Note: the PDK is modified. The flow below ran on IHP SG13G2 with a modified .lib file, in which the cells' delays, pin capacitances and power were randomly rescaled. The results are therefore not those of the original IHP SG13G2. The other PDK files (.lef, .gds, wire RC) are unchanged.

## config.mk

```make
export PLATFORM = ihp-sg13g2
export DESIGN_NAME = mips_state_dumper
export DESIGN_NICKNAME = d
export VERILOG_FILES = /design/src/rtl/mips_dump_pkg.sv /design/src/rtl/dump_out_stage.sv /design/src/rtl/mips_state_dumper.sv
export SDC_FILE = /design/constraint.sdc
export NUM_CORES = 1
export LEC_CHECK = 0
export BUFFER_PORTS_ARGS = -buffer_cell sg13g2_buf_2
export CAP_MARGIN = 20
export CORE_MARGIN = 18
export CORE_UTILIZATION = 35
export CTS_CLUSTER_DIAMETER = 200
export DETAILED_ROUTE_END_ITERATION = 12
export LIB_FILES = /design/modified/sg13g2_stdcell_typ_1p20V_25C.lib
export SLEW_MARGIN = 5
export SYNTH_ARGS = -nofsm -noshare
export SYNTH_HDL_FRONTEND = slang
export SYNTH_SLANG_ARGS = --single-unit
export TNS_END_PERCENT = 5
```

## constraint.sdc

```tcl
create_clock -name clock -period 2.85 [get_ports clock]
set_clock_uncertainty 0.15 [all_clocks]
set_input_delay 0.285 -clock clock [delete_from_list [all_inputs] [get_ports clock]]
set_output_delay 0.285 -clock clock [all_outputs]
set_load 0.05 [all_outputs]
```

## src/rtl/mips_dump_pkg.sv

```systemverilog
// ============================================================================
// Module   : mips_dump_pkg
// Purpose  : Shared types and constants for the MIPS post-run state dumper.
// Revision : 1.0
// ============================================================================
`default_nettype none

package mips_dump_pkg;

    localparam logic [7:0] HDR_MAGIC   = 8'hA5;
    localparam logic [7:0] REGION_REG  = 8'h01;
    localparam logic [7:0] REGION_DMEM = 8'h02;
    localparam int         IDX_W       = 16;

    typedef enum logic [2:0] {
        ST_IDLE    = 3'd0,
        ST_HDR_REG = 3'd1,
        ST_REG     = 3'd2,
        ST_HDR_MEM = 3'd3,
        ST_MEM     = 3'd4,
        ST_CSUM    = 3'd5
    } dump_state_e;

    function automatic logic [31:0] build_header(input logic [7:0]  region,
                                                 input logic [15:0] count);
        return {HDR_MAGIC, region, count};
    endfunction

endpackage

`default_nettype wire

```

## src/rtl/dump_out_stage.sv

```systemverilog
// ============================================================================
// Module   : dump_out_stage
// Purpose  : Valid/ready output register with hold logic and running checksum.
// Revision : 1.0
// ============================================================================
`default_nettype none

module dump_out_stage #(
    parameter int DATA_W = 32
) (
    input  logic              clock,
    input  logic              reset_n,
    input  logic              load_i,
    input  logic [DATA_W-1:0] word_i,
    input  logic              last_i,
    input  logic              csum_clr_i,
    input  logic              ready_i,
    output logic              valid_o,
    output logic [DATA_W-1:0] data_o,
    output logic              last_o,
    output logic              fire_o,
    output logic [DATA_W-1:0] csum_next_o
);

    logic              valid_q, valid_d;
    logic              last_q,  last_d;
    logic [DATA_W-1:0] data_q,  data_d;
    logic [DATA_W-1:0] csum_q,  csum_d;

    assign fire_o      = valid_q & ready_i;
    // Sum including the word being transferred now; used to build the checksum word.
    assign csum_next_o = csum_q + data_q;

    always_comb begin
        valid_d = valid_q;
        last_d  = last_q;
        data_d  = data_q;
        csum_d  = csum_q;
        if (load_i) begin
            valid_d = 1'b1;
            last_d  = last_i;
            data_d  = word_i;
        end else if (fire_o) begin
            valid_d = 1'b0;
            last_d  = 1'b0;
        end
        if (csum_clr_i) begin
            csum_d = '0;
        end else if (fire_o) begin
            csum_d = csum_next_o;
        end
    end

    always_ff @(posedge clock or negedge reset_n) begin
        if (!reset_n) begin
            valid_q <= 1'b0;
            last_q  <= 1'b0;
            data_q  <= '0;
            csum_q  <= '0;
        end else begin
            valid_q <= valid_d;
            last_q  <= last_d;
            data_q  <= data_d;
            csum_q  <= csum_d;
        end
    end

    assign valid_o = valid_q;
    assign data_o  = data_q;
    assign last_o  = last_q;

endmodule

`default_nettype wire

```

## src/rtl/mips_state_dumper.sv

```systemverilog
// ============================================================================
// Module   : mips_state_dumper
// Purpose  : Streams register file and data memory out as framed 32-bit words.
// Revision : 1.0
// ============================================================================
`default_nettype none

module mips_state_dumper #(
    parameter int REG_COUNT   = 32,
    parameter int DMEM_WORDS  = 256,
    parameter int DMEM_ADDR_W = 8,
    parameter int DATA_W      = 32
) (
    input  logic                   clock,
    input  logic                   reset_n,
    input  logic                   start,
    output logic                   busy,
    output logic                   done,
    output logic [4:0]             reg_rd_addr,
    input  logic [DATA_W-1:0]      reg_rd_data,
    output logic [DMEM_ADDR_W-1:0] dmem_rd_addr,
    input  logic [DATA_W-1:0]      dmem_rd_data,
    output logic                   out_valid,
    input  logic                   out_ready,
    output logic [DATA_W-1:0]      out_data,
    output logic                   out_last
);

    import mips_dump_pkg::*;

    localparam logic [IDX_W-1:0] C_REG_CNT  = IDX_W'(REG_COUNT);
    localparam logic [IDX_W-1:0] C_DMEM_CNT = IDX_W'(DMEM_WORDS);

    dump_state_e       state_q, state_d;
    logic [IDX_W-1:0]  ptr_q,   ptr_d;
    logic              done_q,  done_d;

    logic              ld;
    logic [DATA_W-1:0] ld_word;
    logic              ld_last;
    logic              csum_clr;
    logic              fire;
    logic [DATA_W-1:0] csum_next;

    // ptr_q is the index of the next word to fetch, so the read data is valid at the load edge.
    assign reg_rd_addr  = 5'(ptr_q);
    assign dmem_rd_addr = DMEM_ADDR_W'(ptr_q);
    assign busy         = (state_q != ST_IDLE);
    assign done         = done_q;

    always_comb begin
        state_d  = state_q;
        ptr_d    = ptr_q;
        done_d   = 1'b0;
        ld       = 1'b0;
        ld_word  = '0;
        ld_last  = 1'b0;
        csum_clr = 1'b0;
        case (state_q)
            ST_IDLE: begin
                if (start) begin
                    csum_clr = 1'b1;
                    ld       = 1'b1;
                    ld_word  = build_header(REGION_REG, C_REG_CNT);
                    ptr_d    = '0;
                    state_d  = ST_HDR_REG;
                end
            end
            ST_HDR_REG, ST_REG: begin
                if (fire) begin
                    ld = 1'b1;
                    if (ptr_q == C_REG_CNT) begin
                        ld_word = build_header(REGION_DMEM, C_DMEM_CNT);
                        ptr_d   = '0;
                        state_d = ST_HDR_MEM;
                    end else begin
                        ld_word = reg_rd_data;
                        ptr_d   = ptr_q + 1'b1;
                        state_d = ST_REG;
                    end
                end
            end
            ST_HDR_MEM, ST_MEM: begin
                if (fire) begin
                    ld = 1'b1;
                    if (ptr_q == C_DMEM_CNT) begin
                        ld_word = csum_next;
                        ld_last = 1'b1;
                        ptr_d   = '0;
                        state_d = ST_CSUM;
                    end else begin
                        ld_word = dmem_rd_data;
                        ptr_d   = ptr_q + 1'b1;
                        state_d = ST_MEM;
                    end
                end
            end
            ST_CSUM: begin
                if (fire) begin
                    done_d  = 1'b1;
                    state_d = ST_IDLE;
                end
            end
            default: state_d = ST_IDLE;
        endcase
    end

    always_ff @(posedge clock or negedge reset_n) begin
        if (!reset_n) begin
            state_q <= ST_IDLE;
            ptr_q   <= '0;
            done_q  <= 1'b0;
        end else begin
            state_q <= state_d;
            ptr_q   <= ptr_d;
            done_q  <= done_d;
        end
    end

    dump_out_stage #(
        .DATA_W (DATA_W)
    ) u_out_stage (
        .clock       (clock),
        .reset_n     (reset_n),
        .load_i      (ld),
        .word_i      (ld_word),
        .last_i      (ld_last),
        .csum_clr_i  (csum_clr),
        .ready_i     (out_ready),
        .valid_o     (out_valid),
        .data_o      (out_data),
        .last_o      (out_last),
        .fire_o      (fire),
        .csum_next_o (csum_next)
    );

endmodule

`default_nettype wire

```

## ihp-sg13g2_excerpts/config.mk

```make
# From ihp-sg13g2/config.mk (excerpt)
# The design's config.mk overrides what is set with ?=.
export DONT_USE_CELLS += \
sg13g2_lgcp_1 \
sg13g2_sighold \
sg13g2_slgcp_1 \
sg13g2_dfrbp_2
export IO_PLACER_V ?= Metal2
export IO_PLACER_H ?= Metal3
export CORE_MARGIN ?= 17.5
export PLACE_DENSITY ?= 0.65
export MIN_ROUTING_LAYER    ?= Metal2
export MAX_ROUTING_LAYER    ?= Metal5
```

## ihp-sg13g2_excerpts/tech.lef

```lef
# From ihp-sg13g2/lef/sg13g2_tech.lef (excerpt)
LAYER Metal2
  TYPE ROUTING ;
  DIRECTION VERTICAL ;
  PITCH 0.48 ;
  WIDTH 0.20 ;
END Metal2
LAYER Metal3
  TYPE ROUTING ;
  DIRECTION HORIZONTAL ;
  PITCH 0.42 ;
  WIDTH 0.20 ;
END Metal3
LAYER Metal4
  TYPE ROUTING ;
  DIRECTION VERTICAL ;
  PITCH 0.48 ;
  WIDTH 0.20 ;
END Metal4
LAYER Metal5
  TYPE ROUTING ;
  DIRECTION HORIZONTAL ;
  PITCH 0.42 ;
  WIDTH 0.20 ;
END Metal5
# From ihp-sg13g2/lef/sg13g2_stdcell.lef (excerpt)
SITE CoreSite
  CLASS CORE ;
  SIZE 0.48 BY 3.78 ;
END CoreSite
```

## ihp-sg13g2_excerpts/setRC.tcl

```tcl
# From ihp-sg13g2/setRC.tcl (excerpt)
# Resistance in kohm and capacitance in pF, per um of wire. Final timing uses extracted values instead.
set_layer_rc -layer Metal2 -resistance 2.53519E-03 -capacitance 1.69121E-04
set_layer_rc -layer Metal3 -resistance 1.54329E-03 -capacitance 1.82832E-04
set_layer_rc -layer Metal4 -resistance 6.31424E-04 -capacitance 1.66454E-04
set_layer_rc -layer Metal5 -resistance 6.84051E-04 -capacitance 8.57431E-05
set_wire_rc -signal -resistance 2.07259E-03 -capacitance 1.73072E-04
set_wire_rc -clock -resistance 2.48603E-03 -capacitance 1.44812E-04
```

## ihp-sg13g2_excerpts/modified/cells.lib

```liberty
/* Modified .lib (not the original IHP SG13G2 values) */
/* Excerpt of the modified library that the flow read. Cells: for some kinds of gate, the type with
   the most instances after synthesis of run 1. It also covers part of the worst setup path after
   layout of run 1. Some of that path's arcs have their delay table, with only the index points near
   the path's slews and loads. Where several tables fit an arc's edges, the slowest sets its delay;
   tables that set no delay on this path are left out. Further tables are examples, with their first
   few index points only. Everything else is left out. */
/* /design/modified/sg13g2_stdcell_typ_1p20V_25C.lib (modified) */
library (sg13g2_stdcell_typ_1p20V_25C) {
  delay_model : table_lookup;
  capacitive_load_unit (1,pf);
  leakage_power_unit : "1pW";
  time_unit : "1ns";
  voltage_unit : "1V";
  nom_voltage : 1.2;
  power_lut_template (POWER_7x7ds1) {
    variable_1 : input_transition_time;
    variable_2 : total_output_net_capacitance;
  }
  lu_table_template (TIMING_DELAY_7x7ds1) {
    variable_1 : input_net_transition;
    variable_2 : total_output_net_capacitance;
  }
  power_lut_template (passive_POWER_7x1ds1) {
    variable_1 : input_transition_time;
  }
  cell (sg13g2_a21oi_1) {
    area : 9.072;
    cell_leakage_power : 61.8176;
    pin (Y) {
      direction : "output";
      function : "!((A1*A2)+B1)";
      max_capacitance : 0.3;
    }
    pin (A1) {
      direction : "input";
      capacitance : 0.00437018;
    }
    pin (A2) {
      direction : "input";
      capacitance : 0.00442176;
    }
    pin (B1) {
      direction : "input";
      capacitance : 0.00417352;
    }
  }
  cell (sg13g2_a21oi_2) {
    area : 14.5152;
    pin (Y) {
      direction : "output";
      function : "!((A1*A2)+B1)";
      max_capacitance : 0.6;
      timing () {
        related_pin : "A2";
        timing_sense : negative_unate;
        timing_type : combinational;
        cell_rise (TIMING_DELAY_7x7ds1) {
          index_1 ("0.0966, 0.174");
          index_2 ("0.001, 0.0468");
          values ( \
            "0.056555, 0.157576", \
            "0.0680653, 0.177618" \
          );
        }
      }
    }
    pin (A1) {
      direction : "input";
      capacitance : 0.00842891;
    }
    pin (A2) {
      direction : "input";
      capacitance : 0.00881641;
    }
    pin (B1) {
      direction : "input";
      capacitance : 0.00817816;
    }
  }
  cell (sg13g2_a22oi_1) {
    area : 10.8486;
    pin (Y) {
      direction : "output";
      function : "!((A1*A2)+(B1*B2))";
      max_capacitance : 0.3;
      timing () {
        related_pin : "A1";
        timing_sense : negative_unate;
        timing_type : combinational;
        when : "(A2 * B1)";
        cell_rise (TIMING_DELAY_7x7ds1) {
          index_1 ("0.0186, 0.0966");
          index_2 ("0.0234, 0.039, 0.0648");
          values ( \
            "0.133596, 0.198534, 0.305755", \
            "0.157576, 0.222782, 0.330146" \
          );
        }
      }
    }
    pin (A1) {
      direction : "input";
      capacitance : 0.00450023;
    }
    pin (A2) {
      direction : "input";
      capacitance : 0.00448875;
    }
    pin (B1) {
      direction : "input";
      capacitance : 0.00440491;
    }
    pin (B2) {
      direction : "input";
      capacitance : 0.00437232;
    }
  }
  cell (sg13g2_and2_1) {
    area : 9.072;
    cell_leakage_power : 94.9509;
    pin (X) {
      direction : "output";
      function : "(A*B)";
      max_capacitance : 0.3;
      timing () {
        related_pin : "A";
        timing_sense : positive_unate;
        timing_type : combinational;
        cell_rise (TIMING_DELAY_7x7ds1) {
          index_1 ("0.0186, 0.0966, 0.174");
          index_2 ("0.001, 0.0234, 0.039");
          values ( \
            "0.0603307, 0.122925, 0.162694", \
            "0.0896234, 0.153103, 0.192804", \
            "0.108846, 0.173077, 0.212984" \
          );
        }
      }
    }
    pin (A) {
      direction : "input";
      capacitance : 0.00330533;
    }
    pin (B) {
      direction : "input";
      capacitance : 0.00329696;
    }
  }
  cell (sg13g2_buf_1) {
    area : 7.2576;
    cell_leakage_power : 55.1585;
    pin (X) {
      direction : "output";
      function : "A";
      max_capacitance : 0.3;
      timing () {
        related_pin : "A";
        timing_sense : positive_unate;
        timing_type : combinational;
        cell_rise (TIMING_DELAY_7x7ds1) {
          index_1 ("0.0186, 0.0966");
          index_2 ("0.001, 0.0234, 0.039");
          values ( \
            "0.0382697, 0.0887925, 0.122346", \
            "0.0638902, 0.114906, 0.148514" \
          );
        }
      }
    }
    pin (A) {
      direction : "input";
      capacitance : 0.00219549;
    }
  }
  cell (sg13g2_dfrbpq_1) {
    area : 48.9888;
    cell_leakage_power : 204.206;
    pin (Q) {
      direction : "output";
      function : "IQ";
      max_capacitance : 0.3;
      timing () {
        related_pin : "CLK";
        timing_sense : non_unate;
        timing_type : rising_edge;
        cell_fall (TIMING_DELAY_7x7ds1) {
          index_1 ("0.0186, 0.0966");
          index_2 ("0.0234, 0.039, 0.0648");
          values ( \
            "0.161021, 0.187673, 0.231661", \
            "0.190077, 0.216834, 0.2608" \
          );
        }
      }
    }
    pin (CLK) {
      direction : "input";
      capacitance : 0.00324053;
      internal_power () {
        rise_power (passive_POWER_7x1ds1) {
          index_1 ("0.0186, 0.0966, 0.174");
          values ( \
            "0.015576, 0.0150313, 0.0150685" \
          );
        }
      }
    }
    pin (D) {
      direction : "input";
      capacitance : 0.00166096;
    }
    pin (RESET_B) {
      direction : "input";
      capacitance : 0.00595139;
    }
    ff (IQ,IQN) {
      clear : "RESET_B'";
      clocked_on : "CLK";
      next_state : "D";
    }
  }
  cell (sg13g2_inv_1) {
    area : 5.4432;
    cell_leakage_power : 35.9118;
    pin (Y) {
      direction : "output";
      function : "!(A)";
      max_capacitance : 0.3;
      timing () {
        related_pin : "A";
        timing_sense : negative_unate;
        timing_type : combinational;
        cell_rise (TIMING_DELAY_7x7ds1) {
          index_1 ("0.0186, 0.0966");
          index_2 ("0.001, 0.0234, 0.039");
          values ( \
            "0.0135727, 0.056032, 0.0845704", \
            "0.02629, 0.0840701, 0.113746" \
          );
        }
      }
    }
    pin (A) {
      direction : "input";
      capacitance : 0.00335492;
    }
  }
  cell (sg13g2_mux2_1) {
    area : 18.144;
    cell_leakage_power : 108.389;
    pin (X) {
      direction : "output";
      function : "(!S*A0)+(S*A1)";
      max_capacitance : 0.3;
      timing () {
        related_pin : "A0";
        timing_sense : positive_unate;
        timing_type : combinational;
        cell_rise (TIMING_DELAY_7x7ds1) {
          index_1 ("0.0186, 0.0966, 0.174");
          index_2 ("0.001, 0.0234");
          values ( \
            "0.0606548, 0.114873", \
            "0.08792, 0.142394", \
            "0.106474, 0.161633" \
          );
        }
      }
    }
    pin (A0) {
      direction : "input";
      capacitance : 0.00269713;
    }
    pin (A1) {
      direction : "input";
      capacitance : 0.00279807;
    }
    pin (S) {
      direction : "input";
      capacitance : 0.0048988;
    }
  }
  cell (sg13g2_nand2_1) {
    area : 7.2576;
    cell_leakage_power : 34.9356;
    pin (Y) {
      direction : "output";
      function : "!(A*B)";
      max_capacitance : 0.3;
    }
    pin (A) {
      direction : "input";
      capacitance : 0.00331882;
    }
    pin (B) {
      direction : "input";
      capacitance : 0.00342484;
    }
  }
  cell (sg13g2_nand3_1) {
    area : 9.072;
    pin (Y) {
      direction : "output";
      function : "!(A*B*C)";
      max_capacitance : 0.3;
      timing () {
        related_pin : "A";
        timing_sense : negative_unate;
        timing_type : combinational;
        cell_rise (TIMING_DELAY_7x7ds1) {
          index_1 ("0.0186, 0.0966, 0.174");
          index_2 ("0.0234, 0.039, 0.0648");
          values ( \
            "0.049163, 0.0729443, 0.112247", \
            "0.0728024, 0.0973484, 0.136821", \
            "0.0915877, 0.118962, 0.15992" \
          );
        }
      }
    }
    pin (A) {
      direction : "input";
      capacitance : 0.00331174;
    }
    pin (B) {
      direction : "input";
      capacitance : 0.00346091;
    }
    pin (C) {
      direction : "input";
      capacitance : 0.00342605;
    }
  }
  cell (sg13g2_nor2_1) {
    area : 7.2576;
    cell_leakage_power : 42.291;
    pin (Y) {
      direction : "output";
      function : "!(A+B)";
      max_capacitance : 0.3;
      timing () {
        related_pin : "A";
        timing_sense : negative_unate;
        timing_type : combinational;
        cell_rise (TIMING_DELAY_7x7ds1) {
          index_1 ("0.0186, 0.0966");
          index_2 ("0.001, 0.0234");
          values ( \
            "0.0230713, 0.0951044", \
            "0.0360858, 0.112222" \
          );
        }
      }
      internal_power () {
        related_pin : "B";
        rise_power (POWER_7x7ds1) {
          index_1 ("0.0186, 0.0966");
          index_2 ("0.001, 0.0234, 0.039");
          values ( \
            "0.00191086, 0.00226826, 0.00227041", \
            "0.0018395, 0.00205158, 0.00208197" \
          );
        }
      }
    }
    pin (A) {
      direction : "input";
      capacitance : 0.00389207;
    }
    pin (B) {
      direction : "input";
      capacitance : 0.0037364;
    }
  }
  cell (sg13g2_o21ai_1) {
    area : 9.072;
    cell_leakage_power : 59.5208;
    pin (Y) {
      direction : "output";
      function : "!((A1+A2)*B1)";
      max_capacitance : 0.3;
      timing () {
        related_pin : "A2";
        timing_sense : negative_unate;
        timing_type : combinational;
        cell_fall (TIMING_DELAY_7x7ds1) {
          index_1 ("0.0186, 0.0966");
          index_2 ("0.001, 0.0234");
          values ( \
            "0.0302782, 0.102928", \
            "0.0481755, 0.129931" \
          );
        }
      }
    }
    pin (A1) {
      direction : "input";
      capacitance : 0.00418072;
    }
    pin (A2) {
      direction : "input";
      capacitance : 0.00414234;
    }
    pin (B1) {
      direction : "input";
      capacitance : 0.00397994;
    }
  }
  cell (sg13g2_or2_1) {
    area : 9.072;
    cell_leakage_power : 55.1496;
    pin (X) {
      direction : "output";
      function : "(A+B)";
      max_capacitance : 0.3;
    }
    pin (A) {
      direction : "input";
      capacitance : 0.00365375;
    }
    pin (B) {
      direction : "input";
      capacitance : 0.00339974;
    }
  }
  cell (sg13g2_or4_1) {
    area : 14.5152;
    pin (X) {
      direction : "output";
      function : "(A+B+C+D)";
      max_capacitance : 0.3;
      timing () {
        related_pin : "B";
        timing_sense : positive_unate;
        timing_type : combinational;
        cell_fall (TIMING_DELAY_7x7ds1) {
          index_1 ("0.0186, 0.0966");
          index_2 ("0.001, 0.0234, 0.039");
          values ( \
            "0.137807, 0.203876, 0.235216", \
            "0.157967, 0.224155, 0.255633" \
          );
        }
      }
    }
    pin (A) {
      direction : "input";
      capacitance : 0.00383002;
    }
    pin (B) {
      direction : "input";
      capacitance : 0.00369578;
    }
    pin (C) {
      direction : "input";
      capacitance : 0.0036473;
    }
    pin (D) {
      direction : "input";
      capacitance : 0.00352579;
    }
  }
  cell (sg13g2_xnor2_1) {
    area : 14.5152;
    cell_leakage_power : 85.6975;
    pin (Y) {
      direction : "output";
      function : "!(A^B)";
      max_capacitance : 0.3;
      internal_power () {
        related_pin : "B";
        rise_power (POWER_7x7ds1) {
          index_1 ("0.0186, 0.0966, 0.174");
          index_2 ("0.001, 0.0234");
          values ( \
            "0.00890922, 0.00887219", \
            "0.00853157, 0.00870813", \
            "0.00853782, 0.00872375" \
          );
        }
      }
    }
    pin (A) {
      direction : "input";
      capacitance : 0.00646506;
    }
    pin (B) {
      direction : "input";
      capacitance : 0.00585156;
    }
  }
  cell (sg13g2_xor2_1) {
    area : 14.5152;
    pin (X) {
      direction : "output";
      function : "(A^B)";
      max_capacitance : 0.3;
      timing () {
        related_pin : "B";
        timing_sense : positive_unate;
        timing_type : combinational;
        when : "!A";
        cell_rise (TIMING_DELAY_7x7ds1) {
          index_1 ("0.0966, 0.174");
          index_2 ("0.001, 0.0234");
          values ( \
            "0.0976819, 0.217889", \
            "0.117271, 0.237548" \
          );
        }
      }
    }
    pin (A) {
      direction : "input";
      capacitance : 0.00660706;
    }
    pin (B) {
      direction : "input";
      capacitance : 0.00590595;
    }
  }
}
```

(results with the modified .lib)
* Yosys cells after proc, flatten, opt, wreduce, memory -nomap -nowiden *
Cells that the tools add are included.

operators by class
  equal/unequal tests = 11
  reductions and logical operators = 10
  add/subtract/negate cells = 2
  muxes and demuxes = 32
  bitwise gates (word level) = 1

operator list
  operator                                              number
  2-to-1 mux 32 bit                                     7
  one-hot mux 32 bit (3 select lines)                   1
  2-to-1 mux 16 bit                                     5
  one-hot mux 16 bit (3 select lines)                   1
  adder 32 bit                                          1
  adder 16 x 1 -> 16 bit, second input constant         1
  equality test 16 x 6 -> 1 bit, second input constant  1
  equality test 16 x 9 -> 1 bit, second input constant  1
  2-to-1 mux 1 bit                                      12
  2-to-1 mux 3 bit                                      4
  one-hot mux 3 bit (4 select lines)                    1
  inequality test 2 bit, second input constant          4
  AND reduction 4 bit                                   2
  equality test 3 x 2 -> 1 bit, second input constant   2
  equality test 3 bit, second input constant            2
  nonzero test 3 bit                                    2
  nonzero test 2 bit                                    2
  OR reduction 2 bit                                    2
  OR reduction 4 bit                                    1
  equality test 3 x 1 -> 1 bit, second input constant   1
  zero test 3 bit                                       1
  one-hot mux 1 bit (2 select lines)                    1
  AND 1 bit                                             1

storage, ports and cells
  logic and storage cells = 63
  input bits = 68
  flip-flop bits (word level) = 86

* Longest topological paths before layout *
Gate-level depths: netlist of run 1.

  depth after elaboration = 5
  depth in mapped cells = 14

* Cells and area by module *
Synthesis of run 1 repeated with hierarchy kept, for this count alone.

unflattened totals
  cells, all modules = 872
  area total of the unflattened synthesis = 12,203.9 µm²

modules (own cells, without submodules)
  module             cells each  area an instance (µm²)  times used
  dump_out_stage     568         8,460.2                 1
  mips_state_dumper  304         3,743.7                 1

* Worst setup path after synthesis of run 1 *
OpenSTA, ideal clock, no wires.

  path kind = reg2reg
  start = register u_out_stage.data_q[2], in the netlist u_out_stage.data_o[2]
  end = register u_out_stage.data_q[20], in the netlist u_out_stage.data_o[20]
  clock period less this slack = 1.799 ns
  library setup time = 0.099 ns
  required time = 2.601 ns
  slack = 1.051 ns
  path buffers = 1
  arrival time = 1.550 ns
  cell stages (with the launch flop) = 14
  path through = dfrbpq_1 > buf_16 > a21oi_2 > o21ai_1 > o21ai_1 > a21oi_2 > or3_2 > a21oi_2 > o21ai_1 > a21o_1 > o21ai_1 > a21o_2 > and4_1 > a221oi_1

between the ends
  cells in the longest elaborated chain, start to end = 4

RTL lines
  what                                 RTL line                 RTL
  start: declaration                   dump_out_stage.sv:27     logic [DATA_W-1:0] data_q, data_d;
  start signal: assignment             dump_out_stage.sv:63     data_q <= data_d;
  adder 32 bit                         dump_out_stage.sv:32     assign csum_next_o = csum_q + data_q;
  2-to-1 mux 32 bit                    mips_state_dumper.sv:86  if (ptr_q == C_DMEM_CNT) begin
  2-to-1 mux 32 bit                    mips_state_dumper.sv:84  if (fire) begin
  one-hot mux 32 bit (3 select lines)  mips_state_dumper.sv:59  case (state_q)

Every way passes these cells.
A chain may end at the register's enable or synchronous reset.

* Final worst setup path of run 1 *
  start = register u_out_stage.data_q[2], in the netlist u_out_stage.data_o[2]
  end = register u_out_stage.data_q[31], in the netlist u_out_stage.data_o[31]

Same word-level chain as after synthesis.

* Cells and area after synthesis of run 1, for the excerpt's cell types *
cells by type
  cell                           number  total area (µm²)
  nor2_1                         108     783.8
  buf_1                          88      638.7
  dfrbpq_1                       86      4,213.0
  o21ai_1                        73      662.3
  xnor2_1                        66      958.0
  nand2_1                        64      464.5
  a21oi_1                        59      535.2
  inv_1                          43      234.1
  a22oi_1                        34      368.9
  xor2_1                         28      406.4
  nand3_1                        22      199.6
  and2_1                         19      172.4
  or2_1                          14      127.0
  mux2_1                         4       72.6
  a21oi_2                        3       43.5
  or4_1                          2       29.0
  types not in the excerpt (18)  153     1,905.1
  all cells                      866     11,814.1

* Cell delays on the worst setup path of the routed design of run 1 *
Extracted parasitics: loads include the wires, and delays are computed at the effective capacitance, not at the whole load.

start of the path
  path kind = reg2reg
  clock arrival at the launching flip-flop = 0.2150 ns

arcs
  cell      pins      edges         wire delay to the input (ns)  input slew (ns)  fanout  load capacitance (pF)  arc delay (ns)
  dfrbpq_1  CLK -> Q  rise -> fall  0.0000                        0.0214           8       0.0470                 0.2019
  a21oi_2   A2 -> Y   fall -> rise  0.0009                        0.1146           1       0.0055                 0.0692
  o21ai_1   A2 -> Y   rise -> fall  0.0000                        0.0427           3       0.0166                 0.0882
  o21ai_1   A2 -> Y   fall -> rise  0.0002                        0.0858           5       0.0371                 0.2623
  a21oi_2   A1 -> Y   rise -> fall  0.0010                        0.2972           2       0.0161                 0.1091
  or4_1     B -> X    fall -> fall  0.0003                        0.0765           2       0.0104                 0.1804
  a22oi_1   A1 -> Y   fall -> rise  0.0001                        0.0487           5       0.0307                 0.1727
  o21ai_1   A1 -> Y   rise -> fall  0.0008                        0.2040           3       0.0132                 0.1234
  nand3_1   A -> Y    fall -> rise  0.0001                        0.0862           4       0.0270                 0.0751
  a22oi_1   B2 -> Y   rise -> fall  0.0003                        0.0708           1       0.0084                 0.0622
  xnor2_1   B -> Y    fall -> rise  0.0001                        0.0562           3       0.0174                 0.1482
  xor2_1    B -> X    rise -> rise  0.0001                        0.1576           1       0.0073                 0.1470
  o21ai_1   A2 -> Y   rise -> fall  0.0001                        0.0813           1       0.0019                 0.0477

at the end point
  arrival time = 1.9064 ns
  required time = 2.8302 ns
  slack = 0.9238 ns

(results with the modified .lib)
==> results of run 1 <==
==> through the flow <==
step / area (um^2) / util, % / power (mW)
2_1_floorplan: 11820 / - / 2.246
3_3_place_gp: 12440 / 37.40 / 2.304
3_5_place_dp: 12440 / 37.40 / 2.304
4_1_cts: 13250 / 39.81 / 3.611
5_1_grt: 13250 / 39.81 / 3.664
6_report: 13250 / 39.81 / 3.588
==> cells in the mapped netlist <==
library cell	count	area share (%)
sg13g2_and2_1	19	1.5
sg13g2_or3_1	6	0.65
sg13g2_nand2b_1	7	0.54
sg13g2_a221oi_1	30	3.7
sg13g2_buf_8	2	0.40
sg13g2_buf_16	1	0.38
sg13g2_dfrbpq_1	86	36
sg13g2_a21o_1	28	3.0
sg13g2_buf_4	10	1.2
sg13g2_a21oi_2	3	0.37
sg13g2_nor2_1	108	6.6
sg13g2_xor2_1	28	3.4
sg13g2_nand3_1	22	1.7
sg13g2_nor4_1	11	1.0
sg13g2_xnor2_1	66	8.1
sg13g2_nor3_1	28	2.2
sg13g2_mux2_1	4	0.61
sg13g2_buf_1	88	5.4
sg13g2_inv_1	43	2.0
sg13g2_or4_1	2	0.25
sg13g2_or3_2	1	0.12
sg13g2_nand3b_1	2	0.22
sg13g2_nor4_2	2	0.37
sg13g2_a21o_2	1	0.12
sg13g2_nand2_1	64	3.9
sg13g2_or2_1	14	1.1
sg13g2_and3_1	3	0.32
sg13g2_a21oi_1	59	4.5
sg13g2_a22oi_1	34	3.1
sg13g2_nor2b_1	9	0.69
sg13g2_or2_2	1	0.092
sg13g2_nand4_1	7	0.65
sg13g2_o21ai_1	73	5.6
sg13g2_and4_1	4	0.49
==> state kept, by name, indices dropped and copies added, names as in the netlist <==
signal               cells
done                     1
ptr_q                   16
u_out_stage.valid_o      1
u_out_stage.data_o      32
u_out_stage.last_o       1
u_out_stage.csum_q      32
state_q                  3
==> final cells by class <==
cell class	instances	area, um^2
fill	2138	20020
multi-input combinational	636	6492
sequential	86	4213
timing repair buffer	178	1502
clock buffer	17	749.3
inverter	43	234.1
clock inverter	10	54.43
==> report_power, final <==
group | internal (mW) | total [mW] | switching [mW]
registers | 2.23 | 2.23 | 0
logic | 0.0294 | 0.0629 | 0.0335
clock network | 0.874 | 1.30 | 0.425
total | 3.13 | 3.59 | 0.458
==> per-layer routing <==
metal | track usage, % | vias to the layer above | routed length, um | share of wire [%]
Metal1 | - | 3209 | - | -
Metal2 | 18.46 | 2854 | 13870 | 51
Metal3 | 12.27 | 153 | 12160 | 45
Metal4 | 0 | 0 | 1085 | 4.0
Metal5 | 0 | - | 0 | 0
==> worst paths after layout <==
kind / slack (ns) / start / end
max in group asynchronous: 1.75 / reset_n / u_out_stage.csum_q[9]
worst max register to register: 0.92 / u_out_stage.data_o[2] / u_out_stage.data_o[31]
worst min-delay path: 0.06 / reset_n / ptr_q[3]
worst max-delay path: 0.92 / u_out_stage.data_o[2] / u_out_stage.data_o[31]
worst min register to register: 0.08 / u_out_stage.last_o / u_out_stage.last_o
min in group clock: 0.07 / reg_rd_data[2] / u_out_stage.data_o[2]
==> cell families after synthesis <==
| logic type | after synthesis | share of synthesized area, % |
|---|---|---|
| buffers and inverters | 144 | 9.399 |
| muxes | 4 | 0.6143 |
| xor gates and xnor gates | 94 | 11.55 |
| AOI/OAI and AO/OA | 228 | 20.45 |
| DFF | 86 | 35.66 |
| and+or+nand+nor | 310 | 22.33 |
==> results by group, run 1 <==
Timing
  – Final worst path period need: 1.926 ns
  – Headroom to the max-slew limit: 83.50%
  – Slew at the pin closest to its max-slew limit: 0.4138 ns
  – Final clock period utilization by the worst path: 67.59%
  – Final number of max-transition violations: 0
  – Setup Total Neg Slack: 0 ns
  – Final WS setup: 0.9238 ns
  – Final Setup Violations: 0
  – Final Hold Violating Endpoints: 0
  – Setup repair after global routing missed its margin: false
  – Pins over their fanout limit: 1
  – Timing-limited maximum frequency: 0.5192 GHz
  – Smallest hold slack: 0.06332 ns

Detailed routing
  – Via density per instance: 6.408
  – Via Count: 6216
  – Post-route DRC: 0
  – Final WL: 27110 um
  – Routed wire length per instance: 27.95 um
  – Detailed Routing Iterations Pass 1: 5
  – Drt initial violations: 376
  – Residual antenna-violating net count after detailed routing: 0

GRT
  – Maximum number of pins on one net before global-route repair: 17
  – Global-route wire length before repair: 41660 um
  – Remaining Overflow, GRT: 0
  – Overall global routing resource usage: 7.520%
  – Vias in the first global route: 6204
  – Number of antenna violations at the first check in global routing: 0

Floorplan
  – Number of well taps: 0
  – Height of the chip: 219.7 um
  – Die X: 219.7 um
  – Number of ports placed on the die boundary: 117
  – Area of the die: 48280 um^2
  – Starting density of the core: 35.51%
  – Area inside the core boundary: 33270 um^2
  – Count of standard-cell rows: 48

Critical path
  – Critical Path Sink Type: flop
  – Most used cell along the critical path: sg13g2_o21ai_1
  – Chain of cells forming the critical path: a21oi_2 > o21ai_1 > o21ai_1 > a21oi_2 > or4_1 > a22oi_1 > o21ai_1 > nand3_1 > a22oi_1 > xnor2_1 > xor2_1 > o21ai_1
  – CP max FO: 8
  – Startpoint type of the worst setup path: flop
  – Top cell family by delay on the critical path: compound AO/OA/AOI/OAI gates
  – Number of stages on the worst setup path: 12
  – Count of buffer and inverter cells on the critical path: 0
  – Kind of critical path: reg2reg
  – Crit path arrival time: 1.91 ns
  – Reg2reg path depth: 12
  – Cell with the largest stage delay on the worst path: sg13g2_o21ai_1
  – Max incr delay on CP: 0.26 ns
  – Critical path data required time: 2.83 ns

Clock tree
  – Count of hold buffers inserted by post-cts repair: 0
  – Clock latency of the later-clocked register in the worst-skew pair: 0.23 ns
  – Number of H-tree levels: 4
  – Number of gates given a new drive strength after cts: 0
  – Clock tree from TritonCTS: built
  – CTS Buf Count: 17
  – # clock sinks: 86
  – CTS Buffer Depth: 2
  – Clock-pin slew on the worst setup and hold paths: 0.02 ns
  – CTS root buf: sg13g2_buf_8
  – Setup fix buffers added after clock tree synthesis: 0

Synth
  – Post-synthesis net count: 934
  – Share of the yosys chip area belonging to registers: 35.66%
  – Netlist area before placement: 11820 um^2
  – Number of standard cells after synthesis: 866
  – Per-instance average area after synthesis: 13.64 um^2
  – #FFs+latches synth: 86
  – Number of synthesis warnings: 1
  – Synth cell types: 34

Cells and area
  – Total Nets Final: 1030
  – Share of cells above drive strength 1: 14.54%
  – Number of cells in the finished layout apart from fillers: 970
  – Most used cells in the layout excluding fill and tap cells: sg13g2_buf_2 (116), sg13g2_nor2_1 (108), sg13g2_dfrbpq_1 (86), sg13g2_o21ai_1 (73), sg13g2_xnor2_1 (66)
  – Synth-to-layout area growth: 12.10%
  – Ant diodes: 0
  – Commonest non-fill, non-tap cell in the layout: sg13g2_buf_2

Flow run
  – Number of max-cap violations: 0

Placed design
  – Placed instance count: 943
  – Gpl congestion: 0.5356
  – Detailed Place HPWL: 21490 um
  – Quantity of I/O buffers inserted on ports: 116
  – Placement-stage worst setup slack: 0.9252 ns

Hold path
  – Worst hold path type: in2async

Power
  – Static leakage power: 809.9 nW
  – Power per cell area: 270.9 nW/um^2
  – Maximum vdd drop: 12.05 mV

Outcome
  – Failing checks: max-fanout violations
  – Result of the run: finished with violations
No activity file was read; power rests on OpenSTA's default activity.
==> run 2: changes to the inputs <==
==> constraint.sdc (replaced) <==
create_clock -name clock -period 1.8 [get_ports clock]
set_clock_uncertainty 0.15 [all_clocks]
set_input_delay 0.18 -clock clock [delete_from_list [all_inputs] [get_ports clock]]
set_output_delay 0.18 -clock clock [all_outputs]
set_load 0.05 [all_outputs]
(results with the modified .lib)
==> run 2 against run 1 <==
Net effect: the run still ends with max-fanout violations unresolved; critical endpoint is now u_out_stage.data_o[20]; sequential share of layout area shrank 1.5 points; via count increased by 2.4%; critical path depth is 2 higher; largest power group unchanged; critical path type unchanged; core utilization grew 2.1 points; hold slack got worse by 0.047 ns.
==> results by group, run 2 (synthesized netlist as in run 1, its figures left out) <==
Placed design
  – Placement-stage worst setup slack: 0.04112 ns
  – Placed instance count: 969
  – Quantity of I/O buffers inserted on ports: 116
  – Detailed Place HPWL: 22190 um
  – Gpl congestion: 0.5287

Cells and area
  – Sequential cell area: 4226 um^2
  – Share of cells above drive strength 1: 15.86%
  – Synth-to-layout area growth: 17.97%
  – Number of cells in the finished layout apart from fillers: 1028
  – Total Nets Final: 1088
  – Commonest non-fill, non-tap cell in the layout: sg13g2_buf_2
  – Filler cell count in the final layout: 2086
  – Core utilization of the finished layout: 41.90%
  – Ant diodes: 0
  – Multi-input combinational cell area: 6525 um^2
  – Most used cells in the layout excluding fill and tap cells: sg13g2_buf_2 (126), sg13g2_nor2_1 (108), sg13g2_buf_1 (87), sg13g2_dfrbpq_1 (79), sg13g2_o21ai_1 (73)

Critical path
  – Kind of critical path: reg2reg
  – Most used cell along the critical path: sg13g2_o21ai_1
  – Startpoint type of the worst setup path: flop
  – CP max FO: 4
  – Cell with the largest stage delay on the worst path: sg13g2_dfrbpq_1
  – Worst reg2reg setup slack: 0.08 ns
  – Crit path arrival time: 1.69 ns
  – Critical Path Sink Type: flop
  – Terminus of the critical flop-to-flop path: u_out_stage.data_o[20]
  – Reg2reg path depth: 14
  – Max incr delay on CP: 0.16 ns
  – Reg2reg start: u_out_stage.data_o[2]
  – Chain of cells forming the critical path: a21oi_2 > o21ai_1 > o21ai_1 > a21oi_2 > or3_2 > a21oi_2 > o21ai_1 > buf_2 > a21o_1 > o21ai_1 > buf_2 > a21o_2 > and4_1 > a221oi_1
  – Critical path data required time: 1.77 ns

Timing
  – Headroom to the max-slew limit: 86.34%
  – Final worst path period need: 1.717 ns
  – Slew at the pin closest to its max-slew limit: 0.3424 ns
  – Setup Total Neg Slack: 0 ns
  – Pins over their fanout limit: 1
  – Timing-limited maximum frequency: 0.5825 GHz
  – Final Setup Violations: 0
  – Final Hold Violating Endpoints: 0
  – Setup repair after global routing missed its margin: true
  – Final number of max-transition violations: 0
  – Final WS setup: 0.08328 ns
  – Final clock period utilization by the worst path: 95.37%

Power
  – Power after layout: 5.696 mW
  – Flop pwr share: 61.9%
  – Internal: 4.974 mW
  – Static leakage power: 789.7 nW
  – Maximum vdd drop: 9.414 mV
  – Clock share of power: 36.0%
  – Power per cell area: 408.7 nW/um^2
  – Switching power: 0.7211 mW
  – Share of total power in combinational logic: 2.1%
  – Sw frac: 12.66%

Outcome
  – Result of the run: finished with violations
  – Failing checks: max-fanout violations

Clock tree
  – Clock tree from TritonCTS: built
  – Clock-pin slew on the worst setup and hold paths: 0.02 ns
  – CTS Buffer Depth: 2
  – Clock latency of the later-clocked register in the worst-skew pair: 0.22 ns
  – # clock sinks: 86
  – CTS root buf: sg13g2_buf_8
  – CTS Buf Count: 17
  – Number of H-tree levels: 4

Floorplan
  – Die X: 219.7 um
  – Count of standard-cell rows: 48
  – Starting density of the core: 35.51%
  – Number of ports placed on the die boundary: 117
  – Height of the chip: 219.7 um
  – Area of the die: 48280 um^2
  – Area inside the core boundary: 33270 um^2
  – Number of well taps: 0

GRT
  – Overall global routing resource usage: 7.872%
  – Global-route wire length before repair: 43730 um
  – Number of antenna violations at the first check in global routing: 0
  – Vias in the first global route: 6525
  – Remaining Overflow, GRT: 0
  – Maximum number of pins on one net before global-route repair: 17

Hold path
  – Destination of the worst hold path: u_out_stage.data_o[21]
  – Worst hold path type: in2reg
  – Cell count of the worst hold path: 3
  – Startpoint of the most critical hold path: reg_rd_data[21]

Detailed routing
  – Residual antenna-violating net count after detailed routing: 0
  – Via density per instance: 6.192
  – Drt initial violations: 422
  – Post-route DRC: 0
  – Detailed Routing Iterations Pass 1: 5
  – Via Count: 6365
  – Final WL: 27880 um
  – Routed wire length per instance: 27.12 um

Flow run
  – Number of max-cap violations: 0
-- run 2: cell types whose count changed in the layout (fill, tap and decap cells not counted) --
cell | previous run | this run
sg13g2_dlygate4sd3_1 | 0 | 23
sg13g2_and2_2 | 0 | 1
sg13g2_buf_2 | 116 | 126
sg13g2_buf_1 | 62 | 87
sg13g2_a21oi_2 | 3 | 4
sg13g2_a21oi_1 | 59 | 58
sg13g2_nor3_1 | 28 | 26
sg13g2_and2_1 | 19 | 18
sg13g2_dfrbpq_2 | 0 | 7
sg13g2_dfrbpq_1 | 86 | 79
sg13g2_nor3_2 | 0 | 2
sg13g2_nor4_1 | 11 | 10
sg13g2_nor4_2 | 2 | 3
-- run 2: worst max path at each step --
stage          slack [ns]                    from  depth (start not counted)                endpoint
5_1_grt             -0.03   u_out_stage.csum_q[8]                         13  u_out_stage.csum_q[31]
3_5_place_dp         0.04   u_out_stage.csum_q[2]                         12  u_out_stage.data_o[20]
3_3_place_gp          0.1  u_out_stage.data_o[14]                         12  u_out_stage.data_o[31]
6_report             0.08   u_out_stage.data_o[2]                         14  u_out_stage.data_o[20]
4_1_cts              0.04   u_out_stage.csum_q[2]                         12  u_out_stage.data_o[20]
2_1_floorplan      0.0009   u_out_stage.data_o[2]                         13  u_out_stage.data_o[20]
-- run 2: stage by stage --
stage | cell area (um^2) | hold slack [ns]
after floorplan | 11820 | 0.06230
after global placement | 12640 | 0.06908
after detailed placement | 12640 | 0.06855
after CTS | 13820 | 0.0004919
after global routing | 13940 | 0.005290
final | 13940 | 0.01605
-- run 2: worst max-delay path: cells and delay by family, from the launching register on --
family | cells | cell delay [ns]
DFF | 1 | 0.16
buffers and inverters | 2 | 0.16
and+or+nand+nor | 2 | 0.29
AOI/OAI and AO/OA | 10 | 0.86
-- run 2: what timing repair did --
action | CTS | global route
hold endpoints to repair | 17 | 0
endpoints found under the setup margin | 0 | 11
hold buffers | 23 | 0
setup buffers | 0 | 9
gates resized for setup | 0 | 13
-- run 2: area by class of cell --
type / instances / area share, %
Clock inverter: 10 / 0.3905
Timing Repair Buffer: 236 / 15.43
Inverter: 43 / 1.679
Sequential cell: 86 / 30.32
Clock buffer: 17 / 5.376
Multi-Input combinational cell: 636 / 46.81
-- run 2: per-layer routing --
layer / track usage, % / vias to the layer above / wire (um)
Metal1: - / 3328 / -
Metal2: 19.05 / 2891 / 14420
Metal3: 12.77 / 138 / 12450
Metal4: 0.2100 / 8 / 864
Metal5: 0.1156 / - / 148
-- run 2: power groups by stage --
stage	clock network (mW)	registers [mW]	logic, mW
finish	2.05	3.53	0.120
global route	2.16	3.52	0.128
CTS	2.09	3.52	0.121
detailed placement	0	3.55	0.0998
global placement	0	3.55	0.0987
floorplan	0	3.55	0.00679
==> run 3: changes to the inputs <==
--- a/config.mk
+++ b/config.mk
@@ -5,7 +5,7 @@
 export SDC_FILE = /design/constraint.sdc
 export NUM_CORES = 1
 export LEC_CHECK = 0
-export BUFFER_PORTS_ARGS = -buffer_cell sg13g2_buf_2
+export BUFFER_PORTS_ARGS = -buffer_cell sg13g2_buf_1
 export CAP_MARGIN = 20
 export CORE_MARGIN = 18
 export CORE_UTILIZATION = 35
(results with the modified .lib)
==> run 3 against run 2 <==
Net effect: the run still ends with max-fanout violations unresolved; routed wire length fell by 1.3%; hold slack improved by 0.0040 ns; critical endpoint is now u_out_stage.data_o[30]; first-iteration DRC count shrank 23%; critical path depth down 1; non-clock buffer count fell by 11; fmax increased by 1.5%; via count is 1.8% lower; critical path type unchanged; clock power hardly changed; final area decreased by 2.3%; register-to-register slack gained 0.02 ns; sequential share of layout area increased by 0.69 points; total power fell by 0.43%.
==> results by group, run 3 (synthesized netlist as in run 1, its figures left out) <==
Outcome
  – Result of the run: finished with violations
  – Failing checks: max-fanout violations

Power
  – Power after layout: 5.671 mW
  – Static leakage power: 794.8 nW
  – Maximum vdd drop: 7.077 mV
  – Power per cell area: 416.7 nW/um^2

Detailed routing
  – Final WL: 27520 um
  – Residual antenna-violating net count after detailed routing: 0
  – Via Count: 6252
  – Routed wire length per instance: 27.06 um
  – Drt initial violations: 323
  – Via density per instance: 6.147
  – Post-route DRC: 0
  – Detailed Routing Iterations Pass 1: 4

Timing
  – Slew at the pin closest to its max-slew limit: 0.2457 ns
  – Pins over their fanout limit: 1
  – Headroom to the max-slew limit: 90.20%
  – Final clock period utilization by the worst path: 94.00%
  – Timing-limited maximum frequency: 0.5910 GHz
  – Setup repair after global routing missed its margin: true
  – Final WS setup: 0.1080 ns
  – Final Hold Violating Endpoints: 0
  – Final number of max-transition violations: 0
  – Final worst path period need: 1.692 ns
  – Final Setup Violations: 0

GRT
  – Remaining Overflow, GRT: 0
  – Maximum number of pins on one net before global-route repair: 17
  – Global-route wire length before repair: 42350 um
  – Vias in the first global route: 6284
  – Number of antenna violations at the first check in global routing: 0
  – Overall global routing resource usage: 7.657%

Clock tree
  – CTS Buffer Depth: 2
  – Number of H-tree levels: 4
  – Clock-pin slew on the worst setup and hold paths: 0.02 ns
  – Clock tree from TritonCTS: built
  – CTS root buf: sg13g2_buf_8
  – Clock latency of the later-clocked register in the worst-skew pair: 0.22 ns
  – CTS Buf Count: 17
  – # clock sinks: 86

Floorplan
  – Height of the chip: 219.7 um
  – Die X: 219.7 um
  – Number of well taps: 0
  – Count of standard-cell rows: 48
  – Starting density of the core: 35.51%
  – Area of the die: 48280 um^2
  – Area inside the core boundary: 33270 um^2
  – Number of ports placed on the die boundary: 117

Cells and area
  – Number of cells in the finished layout apart from fillers: 1017
  – Share of cells above drive strength 1: 4.621%
  – Commonest non-fill, non-tap cell in the layout: sg13g2_buf_1
  – Total Nets Final: 1077
  – Synth-to-layout area growth: 15.20%
  – Filler cell count in the final layout: 2125
  – Most used cells in the layout excluding fill and tap cells: sg13g2_buf_1 (193), sg13g2_nor2_1 (108), sg13g2_dfrbpq_1 (82), sg13g2_o21ai_1 (73), sg13g2_xnor2_1 (66)
  – Ant diodes: 0

Placed design
  – Quantity of I/O buffers inserted on ports: 116
  – Placement-stage worst setup slack: 0.07833 ns
  – Detailed Place HPWL: 22050 um
  – Gpl congestion: 0.5271
  – Placed instance count: 964

Critical path
  – Kind of critical path: reg2reg
  – Critical path data required time: 1.78 ns
  – Critical Path Sink Type: flop
  – CP max FO: 6
  – Crit path arrival time: 1.67 ns
  – Startpoint type of the worst setup path: flop
  – Worst reg2reg setup slack: 0.11 ns

Flow run
  – Number of max-cap violations: 0

Hold path
  – Worst hold path type: in2async
[run 3: cell types whose count changed in the layout (fill, tap and decap cells not counted), moves of 2 or more]
cell,change
sg13g2_buf_1,+106
sg13g2_buf_2,-114
sg13g2_dfrbpq_1,+3
sg13g2_dfrbpq_2,-3
sg13g2_dlygate4sd3_1,-4
sg13g2_nor3_1,+2
sg13g2_nor3_2,-2
[run 3: where the power goes]
part / internal (mW) / switching [mW] / total (mW)
logic: 0.0453 / 0.0531 / 0.0984
registers: 3.53 / 0 / 3.53
clock network: 1.38 / 0.664 / 2.05
[run 3: critical path, cell delays in order, from the launching register on]
cell and delay [ns]:
sg13g2_dfrbpq_1 0.18, sg13g2_a21oi_2 0.05, sg13g2_o21ai_1 0.08, sg13g2_o21ai_1 0.15
sg13g2_a21oi_2 0.08, sg13g2_or4_1 0.20, sg13g2_a22oi_1 0.14, sg13g2_o21ai_1 0.08
sg13g2_buf_1 0.07, sg13g2_nand4_1 0.02, sg13g2_nand3b_1 0.10, sg13g2_xor2_1 0.13
sg13g2_o21ai_1 0.10, sg13g2_a22oi_1 0.06
[run 3: stage by stage]
stage | TNS (ns) | cell area (um^2) | hold WS [ns] | util (%)
6_report | 0 | 13610 | 0.02010 | 40.91
5_1_grt | -0.04125 | 13610 | 0.01197 | 40.91
4_1_cts | 0 | 13520 | 0.004450 | 40.64
3_5_place_dp | 0 | 12410 | 0.06607 | 37.29
3_3_place_gp | 0 | 12410 | 0.06563 | 37.29
2_1_floorplan | 0 | 11820 | 0.06230 | -
[run 3: area by class of cell]
cell class | instances | area, um^2 | share of cell area [%]
Timing Repair Buffer | 225 | 1834 | 13.48
Clock buffer | 17 | 749.3 | 5.505
Multi-Input combinational cell | 636 | 6519 | 47.89
Sequential cell | 86 | 4220 | 31.01
Clock inverter | 10 | 54.43 | 0.3999
Inverter | 43 | 234.1 | 1.720
[run 3: repair_timing]
item                                   4_1_cts  5_1_grt
endpoints found under the hold margin       11        0
setup endpoints to repair                    0       18
setup buffers                                0        7
gates resized for setup                      0        9
hold buffers                                19        0
[run 3: final timing paths]
check                                       from                      to  depth (start not counted)
max                        u_out_stage.data_o[3]  u_out_stage.data_o[30]                         13
min                                      reset_n  u_out_stage.data_o[30]                          1
max reg2reg                u_out_stage.data_o[3]  u_out_stage.data_o[30]                         13
min reg2reg                   u_out_stage.last_o      u_out_stage.last_o                          2
max in group asynchronous                reset_n   u_out_stage.data_o[7]                          3
min in group clock               reg_rd_data[28]  u_out_stage.data_o[28]                          5
[run 3: per-layer routing]
| metal | GRT usage (%) | up-vias | wire [um] |
|---|---|---|---|
| Metal3 | 12.35 | 124 | 12310 |
| Metal1 | - | 3301 | - |
| Metal4 | 0.1735 | 0 | 819 |
| Metal2 | 18.80 | 2827 | 14400 |
| Metal5 | 0 | - | 0 |
